## src/rtl/axis_seq_pkg.sv

```systemverilog
// Shared types and constants for the axis phase sequencer.
package axis_seq_pkg;

  localparam int VEL_W       = 32;
  localparam int POS_W       = 16;
  localparam int AXIS_IDX_W  = 8;
  localparam int ERR_OVERRUN = 1;
  localparam int ERR_BADCMD  = 0;

  typedef enum logic [2:0] {
    ST_IDLE = 3'd0,
    ST_PH1  = 3'd1,
    ST_PH2  = 3'd2,
    ST_PH3  = 3'd3,
    ST_PH4  = 3'd4
  } seq_state_e;

endpackage

```

## src/rtl/sample_tick_gen.sv

```systemverilog
// Motion-sample strobe: one-cycle tick every CLK_DIV clocks while run is high.
module sample_tick_gen
  import axis_seq_pkg::*;
#(
  parameter int CLK_DIV = 2000
) (
  input  logic clk,
  input  logic rst_n,
  input  logic run,
  output logic tick
);

  localparam int CW = (CLK_DIV > 1) ? $clog2(CLK_DIV) : 1;
  localparam logic [CW-1:0] LAST = CW'(CLK_DIV - 1);

  logic [CW-1:0] cnt_q, cnt_d;

  always_comb begin
    cnt_d = '0;
    if (run && (cnt_q != LAST)) cnt_d = cnt_q + CW'(1);
  end

  always_ff @(posedge clk or negedge rst_n) begin
    if (!rst_n) cnt_q <= '0;
    else        cnt_q <= cnt_d;
  end

  assign tick = run && (cnt_q == LAST);

endmodule

```

## src/rtl/axis_phase_sequencer.sv

```systemverilog
// Per-sample four-phase enable sequencer for NUM_AXES speed axes, with
// shadowed velocity commands, set-position requests and sticky error flags.
module axis_phase_sequencer
  import axis_seq_pkg::*;
#(
  parameter int NUM_AXES = 4,
  parameter int CLK_DIV  = 2000
) (
  input  logic                      clk,
  input  logic                      rst_n,
  input  logic                      run,
  input  logic                      cmd_valid,
  output logic                      cmd_ready,
  input  logic [7:0]                cmd_axis,
  input  logic [31:0]               cmd_velocity,
  input  logic                      pos_valid,
  output logic                      pos_ready,
  input  logic [7:0]                pos_axis,
  input  logic [15:0]               pos_value,
  input  logic [NUM_AXES-1:0]       in_motion,
  output logic [NUM_AXES-1:0]       ph1,
  output logic [NUM_AXES-1:0]       ph2,
  output logic [NUM_AXES-1:0]       ph3,
  output logic [NUM_AXES-1:0]       ph4,
  output logic [32*NUM_AXES-1:0]    target_velocity,
  output logic [NUM_AXES-1:0]       set_pos_en,
  output logic [15:0]               set_pos_pos,
  output logic                      busy,
  output logic [1:0]                err,
  input  logic                      err_clr
);

  localparam logic [AXIS_IDX_W-1:0] LAST_AXIS = AXIS_IDX_W'(NUM_AXES - 1);

  seq_state_e                  state_q, state_d;
  logic [AXIS_IDX_W-1:0]       a_q, a_d;
  logic [VEL_W*NUM_AXES-1:0]   shadow_q, shadow_d;
  logic [VEL_W*NUM_AXES-1:0]   tgt_q, tgt_d;
  logic                        rdy_q;
  logic [NUM_AXES-1:0]         spe_q, spe_d;
  logic [POS_W-1:0]            spp_q, spp_d;
  logic [1:0]                  err_q, err_d;

  logic                        tick;
  logic                        commit;
  logic [NUM_AXES-1:0]         axis_sel, cmd_sel, pos_sel;
  logic                        cmd_acc, pos_acc, pos_ok, bad_req, overrun;

  sample_tick_gen #(.CLK_DIV(CLK_DIV)) u_tick (
    .clk  (clk),
    .rst_n(rst_n),
    .run  (run),
    .tick (tick)
  );

  always_comb begin
    state_d = state_q;
    a_d     = a_q;
    commit  = 1'b0;
    unique case (state_q)
      ST_IDLE: begin
        if (tick) begin
          commit  = 1'b1;
          a_d     = '0;
          state_d = ST_PH1;
        end
      end
      ST_PH1: state_d = ST_PH2;
      ST_PH2: state_d = ST_PH3;
      ST_PH3: state_d = ST_PH4;
      ST_PH4: begin
        if (a_q == LAST_AXIS) begin
          state_d = ST_IDLE;
        end else begin
          a_d     = a_q + AXIS_IDX_W'(1);
          state_d = ST_PH1;
        end
      end
      default: state_d = ST_IDLE;
    endcase
  end

  // Index decodes done as compares so out-of-range indices simply match nothing.
  always_comb begin
    axis_sel = '0;
    cmd_sel  = '0;
    pos_sel  = '0;
    for (int i = 0; i < NUM_AXES; i++) begin
      axis_sel[i] = (a_q == AXIS_IDX_W'(i));
      cmd_sel[i]  = (cmd_axis == AXIS_IDX_W'(i));
      pos_sel[i]  = (pos_axis == AXIS_IDX_W'(i));
    end
  end

  always_comb begin
    cmd_acc  = cmd_valid && rdy_q;
    pos_acc  = pos_valid && pos_ready;
    pos_ok   = (|pos_sel) && !(|(pos_sel & in_motion));
    overrun  = tick && (state_q != ST_IDLE);
    bad_req  = (cmd_acc && !(|cmd_sel)) || (pos_acc && !pos_ok);

    shadow_d = shadow_q;
    for (int i = 0; i < NUM_AXES; i++) begin
      if (cmd_acc && cmd_sel[i]) shadow_d[VEL_W*i +: VEL_W] = cmd_velocity;
    end

    // Commit reads the registered shadow, so a same-cycle command waits a sample.
    tgt_d = commit ? shadow_q : tgt_q;

    spe_d = (pos_acc && pos_ok) ? pos_sel : '0;
    spp_d = (pos_acc && pos_ok) ? pos_value : spp_q;

    err_d = err_clr ? 2'b00 : err_q;
    if (overrun) err_d[ERR_OVERRUN] = 1'b1;
    if (bad_req) err_d[ERR_BADCMD]  = 1'b1;
  end

  always_ff @(posedge clk or negedge rst_n) begin
    if (!rst_n) begin
      state_q  <= ST_IDLE;
      a_q      <= '0;
      shadow_q <= '0;
      tgt_q    <= '0;
      rdy_q    <= 1'b0;
      spe_q    <= '0;
      spp_q    <= '0;
      err_q    <= '0;
    end else begin
      state_q  <= state_d;
      a_q      <= a_d;
      shadow_q <= shadow_d;
      tgt_q    <= tgt_d;
      rdy_q    <= 1'b1;
      spe_q    <= spe_d;
      spp_q    <= spp_d;
      err_q    <= err_d;
    end
  end

  assign ph1             = (state_q == ST_PH1) ? axis_sel : '0;
  assign ph2             = (state_q == ST_PH2) ? axis_sel : '0;
  assign ph3             = (state_q == ST_PH3) ? axis_sel : '0;
  assign ph4             = (state_q == ST_PH4) ? axis_sel : '0;
  assign target_velocity = tgt_q;
  assign set_pos_en      = spe_q;
  assign set_pos_pos     = spp_q;
  assign err             = err_q;
  assign cmd_ready       = rdy_q;
  assign pos_ready       = rdy_q && (state_q == ST_IDLE) && !tick;
  // The commit cycle counts as busy: the sample is already claimed.
  assign busy            = (state_q != ST_IDLE) || tick;

endmodule

```

## config.mk

```make
export PLATFORM = asap7
export DESIGN_NAME = axis_phase_sequencer
export DESIGN_NICKNAME = d
export VERILOG_FILES = /design/src/rtl/axis_seq_pkg.sv /design/src/rtl/sample_tick_gen.sv /design/src/rtl/axis_phase_sequencer.sv
export SDC_FILE = /design/constraint.sdc
export NUM_CORES = 1
export LEC_CHECK = 0
export BUFFER_PORTS_ARGS = -buffer_cell BUFx4_ASAP7_75t_R
export CAP_MARGIN = 10
export CORE_UTILIZATION = 55
export CORNER = TC
export DETAILED_ROUTE_END_ITERATION = 10
export HOLD_SLACK_MARGIN = 15.0
export PLACE_DENSITY = 0.87
export SYNTH_ARGS = -nofsm -noshare
export SYNTH_HDL_FRONTEND = slang
export SYNTH_SLANG_ARGS = --single-unit
```

## constraint.sdc

```tcl
# times in ps, capacitances in fF
create_clock -name clk -period 425 [get_ports clk]
set_clock_uncertainty 5 [all_clocks]
set_input_delay 42.5 -clock clk [delete_from_list [all_inputs] [get_ports clk]]
set_output_delay 42.5 -clock clk [all_outputs]
set_load 1 [all_outputs]
```

==> run_results.csv, run 1 <==
group,metric,value,unit
synthesis,synth_cell_types,33,
die,core.rowCount,69,
die,die_x,20.9,um
clocking,cts_tree,"done",
global_routing,m4_usage,4.27,%
sta,post-route-min-period,448,ps
worst_setup_path,cp_data_required_time,488,ps
global_routing,grt-ovfl-total,0,
global_routing,use_m3,24.4,%
detailed_routing,drc,0,
sta,hold-worst-slack,21.1,ps
clocking,cts_buffers,36,
sta,worst_slack,-22.6,ps
layout,syn_to_final_growth,30.3,%
sta,tightest_slew,271,ps
sta,slew_headroom,15.4,%
sta,fin_setup_tns,-754,ps
worst_setup_path,startpoint_type,"flop",
global_routing,grtUsageTotal,11.5,%
clocking,h-tree-depth,2,
die,fp.dieH,20.9,um
die,die-area,437,um2
global_routing,grt_pass1_vias,13300,
status,status,"complete, but fails checks",
status,violations,"negative setup slack",
run,drv_cap,0,
global_routing,grt_max_degree,136,
synthesis,synthesis.instances,1200,
detailed_routing,vias_per_cell,6.53,
clocking,clk_pin_slew,16,ps
synthesis,synth_seq_cells,301,
synthesis,synth_adder_area_share,0,%
global_routing,grt_pass1_wl,6.67,mm
layout,utilization,72.9,%
worst_setup_path,criticalPathCategory,"reg2reg",
die,core_area,351,um2
clocking,clk_latency,92,ps
clocking,clk_path_buf_depth,3,
place,gp_congestion,0.557,
sta,fmax,2230,MHz
synthesis,async_flop_share,100,%
worst_setup_path,worst-path-max-fanout,135,
global_routing,grt_use_m2,25.6,%
detailed_routing,drtIter0Drc,279,
place,io_buffers,242,
pwr,powerDensity,5820,nW/um2
clocking,cts_sinks,301,
sta,fin_crit_sh,105,%
pwr,irDropWorstVdd,2.23,mV
sta,finalHoldViolations,0,
layout,diodes,0,
layout,drive_gt1_share,41.7,%
min_path,hp-class,"in2reg",
die,num_io_pins,243,
detailed_routing,wl_per_cell,1.97,um
detailed_routing,wl,4.10,mm
synthesis,synthSimpleGateAreaFrac,17.9,%
sta,setup_violations,52,
synthesis,synth-main-ff-cell,"DFFASRHQNx1",
sta,report.final.slew_viol_count,0,
layout,layout.nets,1991,
detailed_routing,antenna_left,0,
synthesis,ys.warnings.count,1,
pwr,p_leak,245,nW
synthesis,synth_comb_area_leader,"simple AND/OR/NAND/NOR gates",
synthesis,synth_xor_area_share,0.490,%
detailed_routing,vias,13600,
layout,fin_cells,2079,
clocking,root_buffer,"BUFx4",
pwr,total_power,1.49,mW
detailed_routing,first_pass_iters,4,
clocking,post_cts.repair.setup_buffers,0,
die,initial_core_util,56.0,%
synthesis,synth_compound_area_share,16.1,%
worst_setup_path,cp-end-kind,"flop",
synthesis,synth-seq-area-share,58.1,%
place,dp.cells,1831,
worst_setup_path,arrival,511,ps
sta,rsz0062_at_grt,"false",
synthesis,syn-cell-area,197,um2
global_routing,busiest_layer,"M2",
place,dp_hpwl,2.56,mm
synthesis,synth_area_per_cell,0.164,um2
==> metal layers <==
| layer | part of all wire (%) | wire [um] |
|---|---|---|
| M7 | 0 | 0 |
| M6 | 0 | 0 |
| M5 | 2.6 | 106 |
| M4 | 14 | 557 |
| M3 | 51 | 2090 |
| M2 | 33 | 1340 |
==> report_power, final <==
part	switching, mW	total [mW]	internal, mW	leakage (nW)
registers	0.0113	0.719	0.708	59.7
logic	0.0655	0.126	0.0601	174
clock network	0.286	0.645	0.359	11.0
total	0.362	1.49	1.13	245
==> Yosys cell counts (2+ instances only) <==
master / instances / area share, %
XNOR2x2: 3 / 0.24
BUFx6f: 6 / 0.45
AO21x1: 10 / 0.45
AND2x4: 50 / 3.7
BUFx4f: 12 / 0.71
AO21x2: 9 / 0.47
OA21x2: 130 / 6.8
DFFASRHQNx1: 301 / 58
INVx1: 172 / 3.8
OR2x2: 3 / 0.13
AND4x1: 2 / 0.10
AND2x2: 101 / 4.5
AOI21x1: 128 / 7.6
OR3x1: 13 / 0.58
XOR2x2: 3 / 0.24
OA211x2: 3 / 0.18
BUFx12f: 6 / 0.80
AO32x1: 2 / 0.12
OR5x1: 5 / 0.30
AND3x1: 40 / 1.8
NAND2x1: 137 / 6.1
NOR2x1: 4 / 0.18
BUFx2: 28 / 1.0
OAI21x1: 7 / 0.42
OR4x1: 6 / 0.31
BUFx3: 12 / 0.53
==> final cells by class <==
class	count	area (um2)
clock buffers	60	8.33
clock inverters	2	0.190
fillers	1477	95.0
inverters	172	7.52
multi-input cells	662	67.9
flip-flops and latches	301	114
well taps	138	4.02
tie cells	302	13.2
repair buffers	442	40.8
==> stage by stage <==
step	instance area, um2	setup WS, ps
after global routing	256	13.2
after floorplan	210	96.6
after CTS	256	20.6
after global placement	234	58.9
final	256	-22.6
after detailed placement	234	50.8
==> cells by family (layout without fill, tap and decap cells) <==
family	after synthesis	after routing
AO/OA/AOI/OAI	291	291
XOR/XNOR	6	6
flip-flops	301	301
AND/OR/NAND/NOR	365	365
buffers and inverters	236	676
other	1	302
==> layout by cell type, fill, tap and decap left out, types with 3 or more instances in the layout <==
master,instances
AND2x2,101
AND2x4,50
AND3x1,40
AO21x1,10
AO21x2,9
AOI21x1,128
BUFx2,203
BUFx3,5
BUFx4,246
BUFx6f,6
BUFx8,38
DFFASRHQNx1,301
INVx1,172
NAND2x1,137
NOR2x1,4
OA211x2,3
OA21x2,130
OAI21x1,7
OR2x2,3
OR3x1,13
OR4x1,6
OR5x1,5
TIEHIx1,302
XNOR2x2,3
XOR2x2,3
==> worst paths after layout <==
path | startpoint | endpoint | slack, ps | cells after the start
max | u_tick.cnt_q[8] | target_velocity[45] | -23 | 6
min | pos_value[15] | set_pos_pos[15] | 21 | 5
max reg2reg | u_tick.cnt_q[8] | target_velocity[45] | -23 | 6
min reg2reg | shadow_q[8] | target_velocity[8] | 48 | 1
max in group asynchronous | rst_n | shadow_q[98] | 336 | 5
min in group asynchronous | rst_n | shadow_q[11] | 26 | 5
==> critical path, cell delays in order (launching register included) <==
cell	delay, ps
DFFASRHQNx1	76
OR4x1	44
OR4x1	42
OR5x1	58
BUFx24	35
AND2x2	64
AOI21x1	14
==> repair_timing <==
| item | 4_1_cts | 5_1_grt |
|---|---|---|
| hold buffers | 182 | 4 |
| hold endpoints to repair | 241 | 11 |
| setup endpoints to repair | 0 | 0 |
==> registers in the layout (all words and copies together) (netlist names) <==
signal	cells
set_pos_pos	16
err	2
cmd_ready	1
u_tick.cnt_q	11
a_q	8
state_q	3
shadow_q	128
set_pos_en	4
target_velocity	128
Note: power is estimated with default switching activity, not from simulation.
==> run 2, diff against run 1 <==
--- a/config.mk
+++ b/config.mk
@@ -12,6 +12,7 @@
 export DETAILED_ROUTE_END_ITERATION = 10
 export HOLD_SLACK_MARGIN = 15.0
 export PLACE_DENSITY = 0.87
+export SKIP_CTS_REPAIR_TIMING = 1
 export SYNTH_ARGS = -nofsm -noshare
 export SYNTH_HDL_FRONTEND = slang
 export SYNTH_SLANG_ARGS = --single-unit
==> run_results.csv, run 2 (same netlist as run 1, synthesis figures left out) <==
group,metric,value,unit
detailed_routing,wl,4.15,mm
place,dp_hpwl,2.56,mm
pwr,irDropWorstVdd,2.13,mV
worst_setup_path,path_common_cell,"OR4x1",
layout,ff_latch_area,114,um2
worst_setup_path,reg2reg_depth,6,
worst_setup_path,cp_data_required_time,488,ps
place,place_ws,50.8,ps
sta,report.final.slew_viol_count,67,
global_routing,grt_max_degree,136,
sta,finalHoldViolations,0,
detailed_routing,antenna_left,0,
detailed_routing,drc,0,
pwr,p_leak,245,nW
layout,layout_common_cells,"302 x TIEHIx1, 301 x DFFASRHQNx1, 246 x BUFx4, 208 x BUFx2, 172 x INVx1",
layout,final_cell_area,256,um2
clocking,root_buffer,"BUFx4",
status,status,"complete, but fails checks",
layout,layout.nets,1996,
global_routing,grt_pass1_wl,6.10,mm
layout,diodes,0,
place,io_buffers,242,
place,postPlaceCellArea,234,um2
die,core_area,351,um2
worst_setup_path,slowest_stage,"AND2x2",
clocking,clk_path_buf_depth,3,
clocking,h-tree-depth,2,
pwr,total_power,1.49,mW
global_routing,grtUsageTotal,10.5,%
detailed_routing,wl_m3,2.12,mm
clocking,clk_pin_slew,16,ps
layout,fin_cells,2084,
layout,multi_input_area,67.9,um2
clocking,clk_latency,92,ps
worst_setup_path,worstPathCellList,"OR4x1 -> OR4x1 -> OR5x1 -> BUFx24 -> AND2x2 -> AOI21x1",
clocking,cts_buffers,36,
sta,fin_crit_sh,119,%
layout,fill_cells,1507,
place,gp_congestion,0.557,
die,die-area,437,um2
worst_setup_path,criticalPathCategory,"reg2reg",
layout,final_common_cell,"TIEHIx1",
die,fp.dieH,20.9,um
detailed_routing,first_pass_iters,4,
sta,fmax,1970,MHz
die,die_x,20.9,um
min_path,hp-class,"in2reg",
layout,syn_to_final_growth,30.5,%
sta,worst_slack,-81.4,ps
die,initial_core_util,56.0,%
worst_setup_path,cp-end-kind,"flop",
clocking,cts_sinks,301,
worst_setup_path,arrival,570,ps
sta,slew_headroom,-25.4,%
sta,post-route-min-period,506,ps
detailed_routing,drtIter0Drc,327,
status,violations,"max-slew violations, negative setup slack",
pwr,powerDensity,5820,nW/um2
sta,setup_violations,86,
global_routing,grt_pass1_vias,12200,
run,drv_cap,0,
die,num_io_pins,243,
worst_setup_path,path_buf_inv,1,
worst_setup_path,crit_path_max_incr_delay,78,ps
place,dp.cells,1831,
worst_setup_path,startpoint_type,"flop",
detailed_routing,vias_per_cell,6.57,
die,core.rowCount,69,
detailed_routing,wl_per_cell,1.99,um
sta,tightest_slew,401,ps
worst_setup_path,cp.depth,6,
global_routing,grt-ovfl-total,0,
clocking,cts_tree,"done",
min_path,hold_depth,4,
detailed_routing,vias,13700,
layout,drive_gt1_share,41.8,%
detailed_routing,wl_m4,571,um
detailed_routing,wirelength_m2,1.34,mm
worst_setup_path,worst-path-max-fanout,135,
worst_setup_path,path_delay_family,"simple AND/OR/NAND/NOR gates",
run 2: cell count changes in the layout (fill, tap and decap cells not counted):
cell	delta
BUFx2	+5
run 2: power breakdown:
group	internal, mW	switching [mW]	total (mW)	leakage (nW)
sequential	0.708	0.0113	0.719	59.7
clock	0.359	0.288	0.647	11.0
combinational	0.0601	0.0658	0.126	175
total	1.13	0.365	1.49	245
run 2: through the flow:
stage | util, % | setup TNS [ps] | hold WS (ps)
6_report | 73.0 | -4935 | 20.2
5_1_grt | 73.0 | -624 | 15.2
4_1_cts | 69.1 | 0 | -43.7
3_5_place_dp | 66.6 | 0 | 52.2
3_3_place_gp | 66.6 | 0 | 51.9
2_1_floorplan | - | 0 | 16.3
run 2: worst reg2reg max path: cells and delay by family (launching register included):
kind                   cells  stage delay [ps]
AOI/OAI and AO/OA          1               15
DFF                        1               77
and+or+nand+nor            4              348
buffers and inverters      1               37
run 2: layout make-up:
type / instances / share of cell area [%]
Multi-Input combinational cell: 662 / 26.5
Tap cell: 138 / 1.57
Inverter: 172 / 2.93
Sequential cell: 301 / 44.5
Clock inverter: 2 / 0.0739
Tie cell: 302 / 5.15
Clock buffer: 60 / 3.25
Timing Repair Buffer: 447 / 16.1
run 2: worst paths after layout:
path	from	end	slack, ps
setup / recovery	u_tick.cnt_q[8]	target_velocity[45]	-81
hold / removal	cmd_velocity[8]	shadow_q[72]	20
setup reg to reg	u_tick.cnt_q[8]	target_velocity[45]	-81
hold reg to reg	shadow_q[8]	target_velocity[8]	48
max in group asynchronous	rst_n	target_velocity[23]	340
min in group asynchronous	rst_n	target_velocity[95]	26
run 2: routing by layer:
layer,vias up,GRT usage (%),share of wire [%]
M7,-,0,0
M4,133,4.46,14
M2,7548,24.1,32
M6,0,0,0
M5,0,2.08,2.7
M3,1094,21.0,51
M1,4919,-,-
==> run 3, diff against run 2 <==
--- a/config.mk
+++ b/config.mk
@@ -7,11 +7,14 @@
 export LEC_CHECK = 0
 export BUFFER_PORTS_ARGS = -buffer_cell BUFx4_ASAP7_75t_R
 export CAP_MARGIN = 10
+export CORE_ASPECT_RATIO = 0.8
+export CORE_MARGIN = 1.5
 export CORE_UTILIZATION = 55
 export CORNER = TC
 export DETAILED_ROUTE_END_ITERATION = 10
 export HOLD_SLACK_MARGIN = 15.0
 export PLACE_DENSITY = 0.87
+export RECOVER_POWER = 50
 export SKIP_CTS_REPAIR_TIMING = 1
 export SYNTH_ARGS = -nofsm -noshare
 export SYNTH_HDL_FRONTEND = slang
==> run_results.csv, run 3 (same netlist as run 1, synthesis figures left out) <==
group,metric,value,unit
pwr,p_leak,248,nW
layout,drive_gt1_share,42.4,%
layout,final_cell_area,258,um2
pwr,powerDensity,5930,nW/um2
place,postPlaceCellArea,234,um2
detailed_routing,vias_per_cell,6.79,
worst_setup_path,cp_data_required_time,492,ps
worst_setup_path,criticalPathCategory,"reg2reg",
clocking,clk_path_buf_depth,3,
min_path,hp-class,"in2reg",
clocking,root_buffer,"BUFx4",
worst_setup_path,worst-path-max-fanout,126,
detailed_routing,wl_per_cell,2.17,um
run,drv_cap,0,
worst_setup_path,cp-end-kind,"flop",
sta,worst_slack,-23.2,ps
sta,fmax,2230,MHz
die,core.rowCount,62,
detailed_routing,drc,0,
layout,layout_common_cells,"302 x TIEHIx1, 301 x DFFASRHQNx1, 246 x BUFx4, 217 x BUFx2, 172 x INVx1",
pwr,irDropWorstVdd,3.17,mV
sta,report.final.slew_viol_count,77,
worst_setup_path,rrSetupSlack,-23,ps
layout,final_common_cell,"TIEHIx1",
die,initial_core_util,55.6,%
status,violations,"max-slew violations, negative setup slack",
global_routing,grt-ovfl-total,0,
global_routing,grtUsageTotal,9.89,%
sta,finalHoldViolations,0,
detailed_routing,drtIter0Drc,381,
clocking,cts_tree,"done",
global_routing,grt_pass1_vias,12000,
sta,fin_crit_sh,105,%
layout,diodes,0,
clocking,clk_latency,95,ps
sta,setup_violations,44,
place,io_buffers,242,
status,status,"complete, but fails checks",
die,die-area,480,um2
layout,utilization,72.9,%
sta,tightest_slew,383,ps
layout,layout.nets,2018,
detailed_routing,vias,14200,
global_routing,grt_max_degree,129,
place,place_ws,46.2,ps
sta,slew_headroom,-19.6,%
worst_setup_path,startpoint_type,"flop",
clocking,clk_pin_slew,15,ps
worst_setup_path,reg2reg_depth,6,
layout,syn_to_final_growth,31.1,%
global_routing,grt_pass1_wl,6.26,mm
die,fp.dieH,19.9,um
detailed_routing,wl,4.53,mm
place,gp_congestion,0.556,
detailed_routing,first_pass_iters,4,
clocking,cts_sinks,301,
min_path,hold_depth,5,
pwr,total_power,1.53,mW
die,die_x,24.1,um
clocking,cts_buffers,36,
die,core_area,353,um2
worst_setup_path,arrival,515,ps
die,num_io_pins,243,
sta,hold-worst-slack,25.9,ps
sta,post-route-min-period,448,ps
detailed_routing,antenna_left,0,
place,dp_hpwl,2.76,mm
clocking,h-tree-depth,2,
[run 3: changes by cell type in the layout (fill, tap and decap cells not counted)]
| cell | delta |
|---|---|
| BUFx10 | +2 |
| BUFx2 | +9 |
| BUFx24 | -1 |
| BUFx3 | +8 |
| BUFx6f | -3 |
| BUFx8 | +3 |
| INVx4 | +1 |
| INVx5 | +1 |
| INVx6 | -1 |
[run 3: power breakdown]
group          switching (mW)  total [mW]  internal (mW)
Clock                   0.295       0.681          0.386
Sequential             0.0117       0.720          0.708
Combinational          0.0672       0.127         0.0591
[run 3: metal layers]
metal  vias to the layer above  track usage, %  wire length, um
M3                        1213            19.6             2270
M5                           0            2.52              180
M7                           -               0                0
M2                        7801            22.8             1440
M6                           0               0                0
M1                        4960               -                -
M4                         211            3.85              635
[run 3: worst paths after layout]
kind	start	end
worst max-delay path	u_tick.cnt_q[8]	target_velocity[25]
worst min-delay path	pos_value[0]	set_pos_pos[0]
worst max register to register	u_tick.cnt_q[8]	target_velocity[25]
worst min register to register	shadow_q[22]	target_velocity[22]
max in group asynchronous	rst_n	shadow_q[117]
min in group asynchronous	rst_n	target_velocity[29]
[run 3: critical path, cell delays in order (launching register included)]
cell and delay (ps):
DFFASRHQNx1 77, OR4x1 44, OR4x1 42, OR5x1 61, BUFx24 41, AND2x2 62
AOI21x1 15
[run 3: stage by stage]
| stage | TNS (ps) | instances |
|---|---|---|
| finish | -674 | 2089 |
| global route | -290 | 2089 |
| CTS | 0 | 1887 |
| detailed placement | 0 | 1828 |
| global placement | 0 | 1828 |
| floorplan | 0 | 1501 |
[run 3: cell type report]
class | instances | area, um2
tie | 302 | 13.2
clock inverter | 3 | 0.262
clock buffer | 56 | 8.68
fill | 1398 | 95.9
inverter | 172 | 7.52
multi-input combinational | 662 | 67.9
tap | 124 | 3.62
sequential | 301 | 114
timing repair buffer | 469 | 42.3
